File: src/rtl/node_pkg.sv
// Shared types and constants for the node_share_arb block: FSM state encoding,
// default operand width and an index-width helper.
package node_pkg;

    localparam int NODE_W = 16;

    typedef enum logic [1:0] {
        IDLE,
        START,
        WAIT,
        DONE
    } state_e;

    function automatic int idx_width(input int n);
        return (n > 1) ? $clog2(n) : 1;
    endfunction

endpackage

File: src/rtl/node_share_arb_if.sv
// Requester-side and node-side signals of node_share_arb. The slave modport is
// the arbiter; the master modport is the requesters plus the shared node.
interface node_share_arb_if
    import node_pkg::*;
#(
    parameter int N = 4,
    parameter int W = NODE_W
);
    logic [N-1:0]   req;
    logic [N*W-1:0] opa;
    logic [N*W-1:0] opb;
    logic [N-1:0]   ack;
    logic [W-1:0]   res;
    logic           err;
    logic           busy;
    logic           node_st;
    logic           node_rd;
    logic [W-1:0]   node_res;
    logic [W-1:0]   node_in0;
    logic [W-1:0]   node_in1;

    modport master (
        output req, opa, opb, node_rd, node_res,
        input  ack, res, err, busy, node_st, node_in0, node_in1
    );

    modport slave (
        input  req, opa, opb, node_rd, node_res,
        output ack, res, err, busy, node_st, node_in0, node_in1
    );
endinterface

File: src/rtl/node_share_arb_rr_arbiter.sv
// Combinational round-robin pick: first requester at or after last_grant+1
// (mod N) wins.
module rr_arbiter
    import node_pkg::*;
#(
    parameter  int N  = 4,
    localparam int IW = idx_width(N)
) (
    input  logic [N-1:0]  req_i,
    input  logic [IW-1:0] last_grant_i,
    output logic [N-1:0]  grant_o,
    output logic [IW-1:0] idx_o,
    output logic          valid_o
);
    logic [IW-1:0] cand;

    // NOTE: every output gets a default before the search so no path leaves a latch.
    always_comb begin
        grant_o = '0;
        idx_o   = '0;
        valid_o = 1'b0;
        cand    = '0;
        for (int k = 1; k <= N; k++) begin
            cand = IW'((int'(last_grant_i) + k) % N);
            if (!valid_o && req_i[cand]) begin
                valid_o       = 1'b1;
                idx_o         = cand;
                grant_o[cand] = 1'b1;
            end
        end
    end
endmodule

File: src/rtl/node_share_arb.sv
// Shares one multi-cycle node among N requesters, round-robin, one job at a time.
// Define NODE_ARB_TIMEOUT_EN to add a WAIT watchdog that aborts with ERR.
module node_share_arb
    import node_pkg::*;
#(
    parameter int N       = 4,
    parameter int W       = NODE_W,
    parameter int TIMEOUT = 255
) (
    input logic            clk_i,
    input logic            rst_i,
    node_share_arb_if.slave bus
);
    localparam int IW = idx_width(N);

    state_e        state_q, state_d;
    logic [IW-1:0] idx_q, idx_d;
    logic [IW-1:0] last_q, last_d;
    logic [N-1:0]  gnt_q, gnt_d;
    logic [W-1:0]  in0_q, in0_d;
    logic [W-1:0]  in1_q, in1_d;
    logic [W-1:0]  res_q, res_d;
    logic          first_q, first_d;

    logic [N-1:0]  arb_grant;
    logic [IW-1:0] arb_idx;
    logic          arb_valid;

`ifdef NODE_ARB_TIMEOUT_EN
    localparam int CW = $clog2(TIMEOUT + 1);
    logic [CW-1:0] cnt_q, cnt_d;
    logic          err_q, err_d;
`else
    logic unused_timeout;
    assign unused_timeout = (TIMEOUT != 0);
`endif

    rr_arbiter #(.N(N)) u_rr_arbiter (
        .req_i        (bus.req),
        .last_grant_i (last_q),
        .grant_o      (arb_grant),
        .idx_o        (arb_idx),
        .valid_o      (arb_valid)
    );

    // NOTE: state registers use non-blocking assignments so all flops update together.
    always_ff @(posedge clk_i) begin
        if (rst_i) begin
            state_q <= IDLE;
            idx_q   <= '0;
            last_q  <= IW'(N - 1);
            gnt_q   <= '0;
            in0_q   <= '0;
            in1_q   <= '0;
            res_q   <= '0;
            first_q <= 1'b0;
`ifdef NODE_ARB_TIMEOUT_EN
            cnt_q   <= '0;
            err_q   <= 1'b0;
`endif
        end else begin
            state_q <= state_d;
            idx_q   <= idx_d;
            last_q  <= last_d;
            gnt_q   <= gnt_d;
            in0_q   <= in0_d;
            in1_q   <= in1_d;
            res_q   <= res_d;
            first_q <= first_d;
`ifdef NODE_ARB_TIMEOUT_EN
            cnt_q   <= cnt_d;
            err_q   <= err_d;
`endif
        end
    end

    always_comb begin
        state_d = state_q;
        idx_d   = idx_q;
        last_d  = last_q;
        gnt_d   = gnt_q;
        in0_d   = in0_q;
        in1_d   = in1_q;
        res_d   = res_q;
        first_d = first_q;
`ifdef NODE_ARB_TIMEOUT_EN
        cnt_d   = cnt_q;
        err_d   = err_q;
`endif
        case (state_q)
            IDLE: begin
                if (arb_valid) begin
                    idx_d   = arb_idx;
                    gnt_d   = arb_grant;
                    in0_d   = bus.opa[int'(arb_idx)*W +: W];
                    in1_d   = bus.opb[int'(arb_idx)*W +: W];
                    state_d = START;
                end
            end
            START: begin
                first_d = 1'b1;
                state_d = WAIT;
`ifdef NODE_ARB_TIMEOUT_EN
                cnt_d   = '0;
                err_d   = 1'b0;
`endif
            end
            WAIT: begin
                // The node still shows the previous job's ready in the first WAIT cycle.
                first_d = 1'b0;
                if (!first_q && bus.node_rd) begin
                    res_d   = bus.node_res;
                    state_d = DONE;
                end
`ifdef NODE_ARB_TIMEOUT_EN
                else if (cnt_q + CW'(1) == CW'(TIMEOUT)) begin
                    res_d   = '0;
                    err_d   = 1'b1;
                    state_d = DONE;
                end
                cnt_d = cnt_q + CW'(1);
`endif
            end
            DONE: begin
                last_d  = idx_q;
                state_d = IDLE;
            end
            default: state_d = IDLE;
        endcase
    end

    assign bus.busy     = (state_q != IDLE);
    assign bus.node_st  = (state_q == START);
    assign bus.ack      = (state_q == DONE) ? gnt_q : '0;
    assign bus.res      = res_q;
    assign bus.node_in0 = in0_q;
    assign bus.node_in1 = in1_q;
`ifdef NODE_ARB_TIMEOUT_EN
    assign bus.err      = (state_q == DONE) && err_q;
`else
    assign bus.err      = 1'b0;
`endif
endmodule

File: src/flat_wrapper.sv
// flat-port wrapper written by rule: the top's interface ports become plain ports
module node_share_arb_flat import node_pkg::*;
#(
    parameter int N       = 4,
    parameter int W       = NODE_W,
    parameter int TIMEOUT = 255
)
  (clk_i, rst_i, bus_req, bus_opa, bus_opb, bus_node_rd, bus_node_res, bus_ack, bus_res, bus_err, bus_busy, bus_node_st, bus_node_in0, bus_node_in1);
  node_share_arb_if #(.N(N), .W(W)) bus_i ();
  input logic clk_i;
  input logic rst_i;
  input wire logic [$bits(bus_i.req)-1:0] bus_req;
  input wire logic [$bits(bus_i.opa)-1:0] bus_opa;
  input wire logic [$bits(bus_i.opb)-1:0] bus_opb;
  input wire logic [$bits(bus_i.node_rd)-1:0] bus_node_rd;
  input wire logic [$bits(bus_i.node_res)-1:0] bus_node_res;
  output wire logic [$bits(bus_i.ack)-1:0] bus_ack;
  output wire logic [$bits(bus_i.res)-1:0] bus_res;
  output wire logic [$bits(bus_i.err)-1:0] bus_err;
  output wire logic [$bits(bus_i.busy)-1:0] bus_busy;
  output wire logic [$bits(bus_i.node_st)-1:0] bus_node_st;
  output wire logic [$bits(bus_i.node_in0)-1:0] bus_node_in0;
  output wire logic [$bits(bus_i.node_in1)-1:0] bus_node_in1;
  assign bus_i.req = bus_req;
  assign bus_i.opa = bus_opa;
  assign bus_i.opb = bus_opb;
  assign bus_i.node_rd = bus_node_rd;
  assign bus_i.node_res = bus_node_res;
  assign bus_ack = bus_i.ack;
  assign bus_res = bus_i.res;
  assign bus_err = bus_i.err;
  assign bus_busy = bus_i.busy;
  assign bus_node_st = bus_i.node_st;
  assign bus_node_in0 = bus_i.node_in0;
  assign bus_node_in1 = bus_i.node_in1;
  node_share_arb #(.N(N), .W(W), .TIMEOUT(TIMEOUT)) u_core (.clk_i(clk_i), .rst_i(rst_i), .bus(bus_i));
endmodule
File: config.mk
export PLATFORM = asap7
export DESIGN_NAME = node_share_arb_flat
export DESIGN_NICKNAME = d
export VERILOG_FILES = /design/src/rtl/node_pkg.sv /design/src/rtl/node_share_arb_if.sv /design/src/rtl/node_share_arb_rr_arbiter.sv /design/src/rtl/node_share_arb.sv /design/src/flat_wrapper.sv
export SDC_FILE = /design/constraint.sdc
export NUM_CORES = 1
export LEC_CHECK = 0
export ABC_AREA = 1
export BUFFER_PORTS_ARGS = -buffer_cell BUFx2_ASAP7_75t_R
export CORE_UTILIZATION = 40
export CORNER = WC
export DETAILED_ROUTE_END_ITERATION = 6
export PLACE_DENSITY = 0.77
export SETUP_SLACK_MARGIN = 20.0
export SYNTH_ARGS = -nofsm -noshare
export SYNTH_HDL_FRONTEND = slang
export SYNTH_SLANG_ARGS = --single-unit
File: constraint.sdc
# times in ps, capacitances in fF
create_clock -name clk_i -period 675 [get_ports clk_i]
set_input_delay 135 -clock clk_i [delete_from_list [all_inputs] [get_ports clk_i]]
set_output_delay 135 -clock clk_i [all_outputs]
set_load 1 [all_outputs]
==> results of run 1 <==
-- power by group through the flow --
stage	sequential [mW]	combinational [mW]	clock, mW
final	0.117	0.190	0.0593
after global routing	0.118	0.202	0.0630
after CTS	0.117	0.191	0.0601
after detailed placement	0.120	0.190	0
after global placement	0.120	0.189	0
after floorplan	0.119	0.149	0
-- cell usage after synthesis --
cell / number / share of area (%)
INVx1_ASAP7_75t_R: 115 / 7.2
AOI21x1_ASAP7_75t_R: 91 / 15
NAND2x1_ASAP7_75t_R: 61 / 7.6
DFFHQNx1_ASAP7_75t_R: 59 / 25
AO21x1_ASAP7_75t_R: 55 / 6.9
NOR2x1_ASAP7_75t_R: 51 / 6.4
BUFx2_ASAP7_75t_R: 50 / 5.2
NAND3x1_ASAP7_75t_R: 39 / 9.0
OAI21x1_ASAP7_75t_R: 39 / 6.5
OA211x2_ASAP7_75t_R: 20 / 3.3
AND2x2_ASAP7_75t_R: 11 / 1.4
OA21x2_ASAP7_75t_R: 9 / 1.3
BUFx3_ASAP7_75t_R: 8 / 1.0
NOR3x1_ASAP7_75t_R: 4 / 0.92
INVx2_ASAP7_75t_R: 3 / 0.25
NOR2x2_ASAP7_75t_R: 3 / 0.63
OR3x1_ASAP7_75t_R: 3 / 0.38
AND3x1_ASAP7_75t_R: 2 / 0.25
BUFx4f_ASAP7_75t_R: 2 / 0.33
AND4x1_ASAP7_75t_R: 1 / 0.15
AO221x1_ASAP7_75t_R: 1 / 0.21
AOI22x1_ASAP7_75t_R: 1 / 0.21
NAND2x2_ASAP7_75t_R: 1 / 0.21
OAI22x1_ASAP7_75t_R: 1 / 0.21
TIELOx1_ASAP7_75t_R: 1 / 0.063
XNOR2x2_ASAP7_75t_R: 1 / 0.23
XOR2x2_ASAP7_75t_R: 1 / 0.23
-- stage by stage --
stage	cell area, um2	power, mW	utilization, %	setup WS (ps)
5_1_grt	87.0	0.383	50.9	19.9
6_report	87.0	0.367	50.9	52.2
2_1_floorplan	69.8	0.268	-	93.1
3_3_place_gp	85.2	0.309	49.9	8.88
3_5_place_dp	85.2	0.311	49.9	-6.26
4_1_cts	86.8	0.368	50.8	23.6
-- area by class of cell --
type	instances	area, um2	share of cell area (%)
multi-input cells	395	42.8	49.2
repair buffers	228	17.4	20.0
flip-flops and latches	59	17.2	19.8
inverters	118	5.23	6.02
well taps	96	2.80	3.22
clock buffers	13	1.47	1.69
clock inverters	1	0.0729	0.0838
tie cells	1	0.0437	0.0503
-- registers in the layout, indices dropped and copies added (netlist names) --
| signal | count |
|---|---|
| u_core.bus.node_in0 | 16 |
| u_core.bus.node_in1 | 16 |
| u_core.bus.res | 16 |
| u_core.first_q | 1 |
| u_core.gnt_q | 4 |
| u_core.idx_q | 2 |
| u_core.last_q | 2 |
| u_core.state_q | 2 |
-- kinds of logic (layout without fill, tap and decap cells) --
family                 Yosys count  after routing
AO/OA/AOI/OAI                  217            217
XOR/XNOR                         2              2
buffers and inverters          178            360
flip-flops                      59             59
other                            1              1
AND/OR/NAND/NOR                176            176
-- repair_timing --
item                                    in CTS  in global routing
endpoints found under the hold margin        0                  0
endpoints found under the setup margin       0                 20
resized for setup                            0                  6
hold buffers                                 0                  0
-- worst max path at each step --
stage | to | slack (ps) | cells past startpoint
final | u_core.bus.node_in1[10]$_SDFFE_PP0P_ | 52 | 13
after floorplan | u_core.bus.node_in0[0]$_SDFFE_PP0P_ | 93 | 13
after CTS | u_core.bus.node_in0[3]$_SDFFE_PP0P_ | 24 | 13
after global placement | u_core.bus.node_in1[0]$_SDFFE_PP0P_ | 9 | 13
after global routing | u_core.bus.node_in0[0]$_SDFFE_PP0P_ | 20 | 13
after detailed placement | u_core.bus.node_in0[7]$_SDFFE_PP0P_ | -6 | 13
-- routing by layer --
layer / part of all wire, % / up-vias
M1: - / 2369
M2: 36 / 2892
M3: 42 / 382
M4: 16 / 102
M5: 5.9 / 0
M6: 0 / 0
M7: 0 / -
-- worst max-delay path, cell delays in order, from the launching register on --
cell and delay (ps):
DFFHQNx1_ASAP7_75t_R 82, BUFx6f_ASAP7_75t_R 45, XOR2x2_ASAP7_75t_R 68, OAI21x1_ASAP7_75t_R 31, NAND2x2_ASAP7_75t_R 40, NOR2x2_ASAP7_75t_R 32
NAND2x1_ASAP7_75t_R 43, NOR2x2_ASAP7_75t_R 39, NOR2x1_ASAP7_75t_R 39, NAND2x1_ASAP7_75t_R 33, INVx2_ASAP7_75t_R 46, BUFx12f_ASAP7_75t_R 48
NAND3x1_ASAP7_75t_R 22, AOI21x1_ASAP7_75t_R 18
==> results.sh, run 1 <==
export IMPL_rows=48
export IMPL_cts_clk_slew_worst_paths_ps=30
export IMPL_maxSlewViolCount=0
export IMPL_rsz0062_at_grt="no"
export IMPL_clk_latency_ps=89
export IMPL_cts_tree="done"
export IMPL_m3RoutedLength_um=707
export IMPL_floorplan_core_area_um2=171
export IMPL_synth_xor_area_share_pct=0.460
export IMPL_cts_path_max_buffers=2
export IMPL_cp_startpoint="u_core.last_q[0]$_SDFFE_PP1P_"
export IMPL_worst_slew_pin_slew_ps=223
export IMPL_cp_arrival_ps=687
export IMPL_final_min_clock_period_ps=623
export IMPL_setup_violating_endpoint_count_in_the_final_report=0
export IMPL_routed_wirelength_mm=1.69
export IMPL_r2r_start="u_core.last_q[0]$_SDFFE_PP1P_"
export IMPL_power_density_mw_per_mm2=4210
export IMPL_sequentialPowerShare_pct=31.9
export IMPL_min_from="bus_opb[62]"
export IMPL_timing_final_crit_share_pct=92.3
export IMPL_static_leakage_power_nw=981
export IMPL_synth_cell_area_um2=69.8
export IMPL_die_height_um=15.2
export IMPL_grt_pass1_vias=5653
export IMPL_die_x_um=15.2
export IMPL_netSwitchingFraction_pct=40.1
export IMPL_globalRoutem3Util_pct=15.8
export IMPL_boundaryPins=206
export IMPL_type_of_the_setup_path_with_the_least_slack="reg2reg"
export IMPL_timing_hold_worst_path_depth=3
export IMPL_route_detailed_wl_per_inst_um=1.86
export IMPL_fin_skew_ps=5.05
export IMPL_yosysWarnings=1
export IMPL_max_freq_mhz=1610
export IMPL_rr_endpoint="u_core.bus.node_in1[10]$_SDFFE_PP0P_"
export IMPL_timing_slew_headroom_pct=30.4
export IMPL_detail_route_antenna_nets=0
export IMPL_place_port_buffers=204
export IMPL_hold_path_class="in2reg"
export IMPL_syn_to_final_growth_pct=24.6
export IMPL_post_synth_cell_area_avg_um2=0.110
export IMPL_fin_cells=911
export IMPL_worst_reg_to_reg_cells=13
export IMPL_synth_distinct_cells=27
export IMPL_postCtsSetupBuffers=0
export IMPL_die_area_um2=231
export IMPL_power_internal_uw=219
export IMPL_report_final_hold_viol_count=0
export IMPL_wl_m4_um=273
export IMPL_globalRoutem4Util_pct=5.70
export IMPL_drtIter0Drc=109
export IMPL_critPathMaxFanout=15
export IMPL_synth_compound_area_share_pct=33.9
export IMPL_tns_ps=0
export IMPL_start_util_pct=40.9
export IMPL_cp_start_kind="flop"
export IMPL_n_antenna_cell=0
export IMPL_main_combinational_cell_family_by_area_after_synthesis="compound AO/OA/AOI/OAI gates"
export IMPL_num_nets_final=963
export IMPL_m2_length_um=609
export IMPL_tritoncts_num_buffers=9
export IMPL_grt_total_usage_pct=9.10
export IMPL_r2r_slack_ps=52
export IMPL_overflow=0
export IMPL_synth_adder_area_share_pct=0
export IMPL_critPathCaptureType="flop"
export IMPL_global_route_peak_usage_layer="M2"
export IMPL_grt_start_max_net_pins=52
export IMPL_h_tree_depth=3
export IMPL_simple_logic_cell_fraction_of_the_synthesized_area_pct=26.9
export IMPL_worstPathRequired_ps=739
export IMPL_power_switching_uw=147
export IMPL_hpwlAfterDp_mm=1.35
export IMPL_final_layout_size_suffix_gt1_share_pct=36.0
export IMPL_fillCellCount=941
export IMPL_synth_fp_nets=784
export IMPL_max_cap_violations=0
export IMPL_routabilityCongestion=0.574
export IMPL_peakVddDrop_mv=1.14
export IMPL_grt_use_m2_pct=19.6
export IMPL_share_clk_of_total_power_pct=16.2
export IMPL_via_count=5745
export IMPL_viasPerCell=6.31
export IMPL_root_buffer="BUFx4_ASAP7_75t_R"
export IMPL_number_of_remaining_drc_errors=0
export IMPL_first_pass_iters=3
export IMPL_ys_seq_elements=59
export IMPL_place_inst=897
export IMPL_clock_sink_count=59
export IMPL_comb_power_share_pct=51.9
export IMPL_mostFrequentLayoutCell="BUFx2_ASAP7_75t_R"
export IMPL_status="completed"
export IMPL_min_to="u_core.bus.node_in1[14]$_SDFFE_PP0P_"
export IMPL_most_common_layout_cells="BUFx2_ASAP7_75t_R, INVx1_ASAP7_75t_R, AOI21x1_ASAP7_75t_R"
export IMPL_synth_sequential_area_ratio_pct=24.7
export IMPL_grt_first_pass_wirelength_mm=2.69
export IMPL_holdWs_ps=76.6
export IMPL_post_synthesis_instance_total=633
(Power assumes the default switching activity.)
==> inputs of run 2 (changes only) <==
- CORE_UTILIZATION: 40 -> 52
- PLACE_DENSITY: 0.77 -> 0.93
==> results.sh, run 2 (synthesis gave the netlist of run 1 again) <==
export IMPL_status="completed"
export IMPL_fillCellCount=666
export IMPL_cts_tree="done"
export IMPL_detail_route_antenna_nets=0
export IMPL_most_common_layout_cells="BUFx2_ASAP7_75t_R, INVx1_ASAP7_75t_R, AOI21x1_ASAP7_75t_R"
export IMPL_power_density_mw_per_mm2=4300
export IMPL_max_freq_mhz=1580
export IMPL_root_buffer="BUFx4_ASAP7_75t_R"
export IMPL_overflow=0
export IMPL_critical_path_top_delay_cell="BUFx4_ASAP7_75t_R"
export IMPL_first_pass_iters=3
export IMPL_final_util_pct=65.8
export IMPL_critPathMaxFanout=23
export IMPL_cts_path_max_buffers=2
export IMPL_die_x_um=13.6
export IMPL_mostFrequentLayoutCell="BUFx2_ASAP7_75t_R"
export IMPL_setup_violating_endpoint_count_in_the_final_report=0
export IMPL_hold_path_class="in2reg"
export IMPL_holdWs_ps=77.1
export IMPL_timing_critical_path_max_delay_family="buffers and inverters"
export IMPL_grt_first_pass_wirelength_mm=2.66
export IMPL_cts_clk_slew_worst_paths_ps=30
export IMPL_power_internal_uw=223
export IMPL_timing_hold_worst_path_depth=3
export IMPL_worst_reg_to_reg_cells=12
export IMPL_clock_sink_count=59
export IMPL_route_detailed_wl_per_inst_um=1.89
export IMPL_grt_pass1_vias=5680
export IMPL_comb_power_share_pct=50.6
export IMPL_postCtsHoldBufs=0
export IMPL_n_antenna_cell=0
export IMPL_report_final_hold_viol_count=0
export IMPL_peakVddDrop_mv=1.65
export IMPL_die_area_um2=185
export IMPL_worstPathRequired_ps=742
export IMPL_path_cells="BUFx5 > INVx3 > NAND2x1 > NAND2x1 > OAI21x1 > BUFx2 > NOR3x1 > AOI21x1 > BUFx4 > OA21x2 > OAI21x1 > NOR2x1"
export IMPL_cp_arrival_ps=701
export IMPL_final_min_clock_period_ps=634
export IMPL_p_total_uw=370
export IMPL_min_from="bus_opa[60]"
export IMPL_maxSlewViolCount=0
export IMPL_min_to="u_core.bus.node_in0[12]$_SDFFE_PP0P_"
export IMPL_via_count=5867
export IMPL_max_cap_violations=0
export IMPL_longest_individual_stage_delay_on_the_worst_path_ps=98
export IMPL_routed_wirelength_mm=1.69
export IMPL_tritoncts_num_buffers=9
export IMPL_sequentialPowerShare_pct=31.7
export IMPL_drtIter0Drc=223
export IMPL_grt_start_max_net_pins=52
export IMPL_critical_path_n_buffers_inverters=4
export IMPL_rsz0062_at_grt="yes"
export IMPL_routabilityCongestion=0.595
export IMPL_netSwitchingFraction_pct=39.4
export IMPL_critPathCaptureType="flop"
export IMPL_rr_endpoint="u_core.bus.node_in1[15]$_SDFFE_PP0P_"
export IMPL_floorplan_core_area_um2=131
export IMPL_boundaryPins=206
export IMPL_worst_slew_pin_slew_ps=281
export IMPL_grt_total_usage_pct=11.5
export IMPL_cp_start_kind="flop"
export IMPL_power_switching_uw=146
export IMPL_timing_slew_headroom_pct=12.3
export IMPL_share_clk_of_total_power_pct=17.7
export IMPL_r2r_start="u_core.last_q[0]$_SDFFE_PP1P_"
export IMPL_number_of_remaining_drc_errors=0
export IMPL_r2r_slack_ps=41
export IMPL_hpwlAfterDp_mm=1.36
export IMPL_die_height_um=13.6
export IMPL_static_leakage_power_nw=971
export IMPL_start_util_pct=53.3
export IMPL_viasPerCell=6.56
export IMPL_clk_latency_ps=88
export IMPL_timing_final_crit_share_pct=93.9
export IMPL_place_port_buffers=204
export IMPL_type_of_the_setup_path_with_the_least_slack="reg2reg"
export IMPL_h_tree_depth=3
export IMPL_fin_skew_ps=5.58
export IMPL_num_nets_final=957
export IMPL_final_layout_size_suffix_gt1_share_pct=35.6
export IMPL_tns_ps=0
export IMPL_rows=42
export IMPL_syn_to_final_growth_pct=23.5
run 2: layout make-up:
| type | count | area [um2] | area share [%] |
|---|---|---|---|
| sequential | 59 | 17.2 | 20.0 |
| inverter | 118 | 5.25 | 6.09 |
| multi-input combinational | 395 | 42.8 | 49.7 |
| clock buffer | 15 | 1.79 | 2.08 |
| timing repair buffer | 222 | 16.6 | 19.3 |
| tie | 1 | 0.0437 | 0.0508 |
| tap | 84 | 2.45 | 2.84 |
run 2: worst reg2reg max path: stages, from the launching register on:
cell and delay (ps):
DFFHQNx1_ASAP7_75t_R 76, BUFx5_ASAP7_75t_R 53, INVx3_ASAP7_75t_R 39, NAND2x1_ASAP7_75t_R 32, NAND2x1_ASAP7_75t_R 24, OAI21x1_ASAP7_75t_R 32, BUFx2_ASAP7_75t_R 48, NOR3x1_ASAP7_75t_R 43
AOI21x1_ASAP7_75t_R 64, BUFx4_ASAP7_75t_R 98, OA21x2_ASAP7_75t_R 64, OAI21x1_ASAP7_75t_R 19, NOR2x1_ASAP7_75t_R 18
run 2: worst max-delay path by stage:
stage / start / endpoint / slack [ps] / cells past startpoint
detailed placement: bus_req[0] / u_core.bus.node_in1[2]$_SDFFE_PP0P_ / 9 / 14
CTS: u_core.last_q[0]$_SDFFE_PP1P_ / u_core.bus.node_in1[2]$_SDFFE_PP0P_ / 31 / 14
finish: u_core.last_q[0]$_SDFFE_PP1P_ / u_core.bus.node_in1[15]$_SDFFE_PP0P_ / 41 / 12
floorplan: bus_req[0] / u_core.bus.node_in0[0]$_SDFFE_PP0P_ / 93 / 13
global placement: bus_req[0] / u_core.bus.node_in0[0]$_SDFFE_PP0P_ / 26 / 14
global route: u_core.last_q[0]$_SDFFE_PP1P_ / u_core.bus.node_in1[15]$_SDFFE_PP0P_ / 19 / 12
run 2: metrics by stage:
step / setup WS [ps] / instance area, um2 / std cells
6_report: 41.1 / 86.2 / 894
5_1_grt: 19.5 / 86.2 / 894
4_1_cts: 30.8 / 86.0 / 894
3_5_place_dp: 9.38 / 84.2 / 879
3_3_place_gp: 25.7 / 84.2 / 879
2_1_floorplan: 93.1 / 69.8 / 633
run 2: what timing repair did:
| action | in CTS | in global routing |
|---|---|---|
| setup endpoints to repair | 0 | 34 |
| setup buffers | 0 | 0 |
| resized for setup | 0 | 7 |
run 2: power groups by stage:
stage | sequential, mW | clock [mW] | combinational [mW]
2_1_floorplan | 0.119 | 0 | 0.149
3_3_place_gp | 0.121 | 0 | 0.185
3_5_place_dp | 0.121 | 0 | 0.187
4_1_cts | 0.118 | 0.0665 | 0.187
5_1_grt | 0.118 | 0.0693 | 0.197
6_report | 0.118 | 0.0655 | 0.187
run 2: metal layers:
layer  wire length, um  track usage (%)  part of all wire [%]  up-vias
M1                   -                -                     -     2358
M2                 537             22.7                    32     2953
M3                 770             21.7                    46      446
M4                 282             7.21                    17      110
M5                  99             4.85                   5.9        0
M6                   0                0                     0        0
M7                   0                0                     0        -
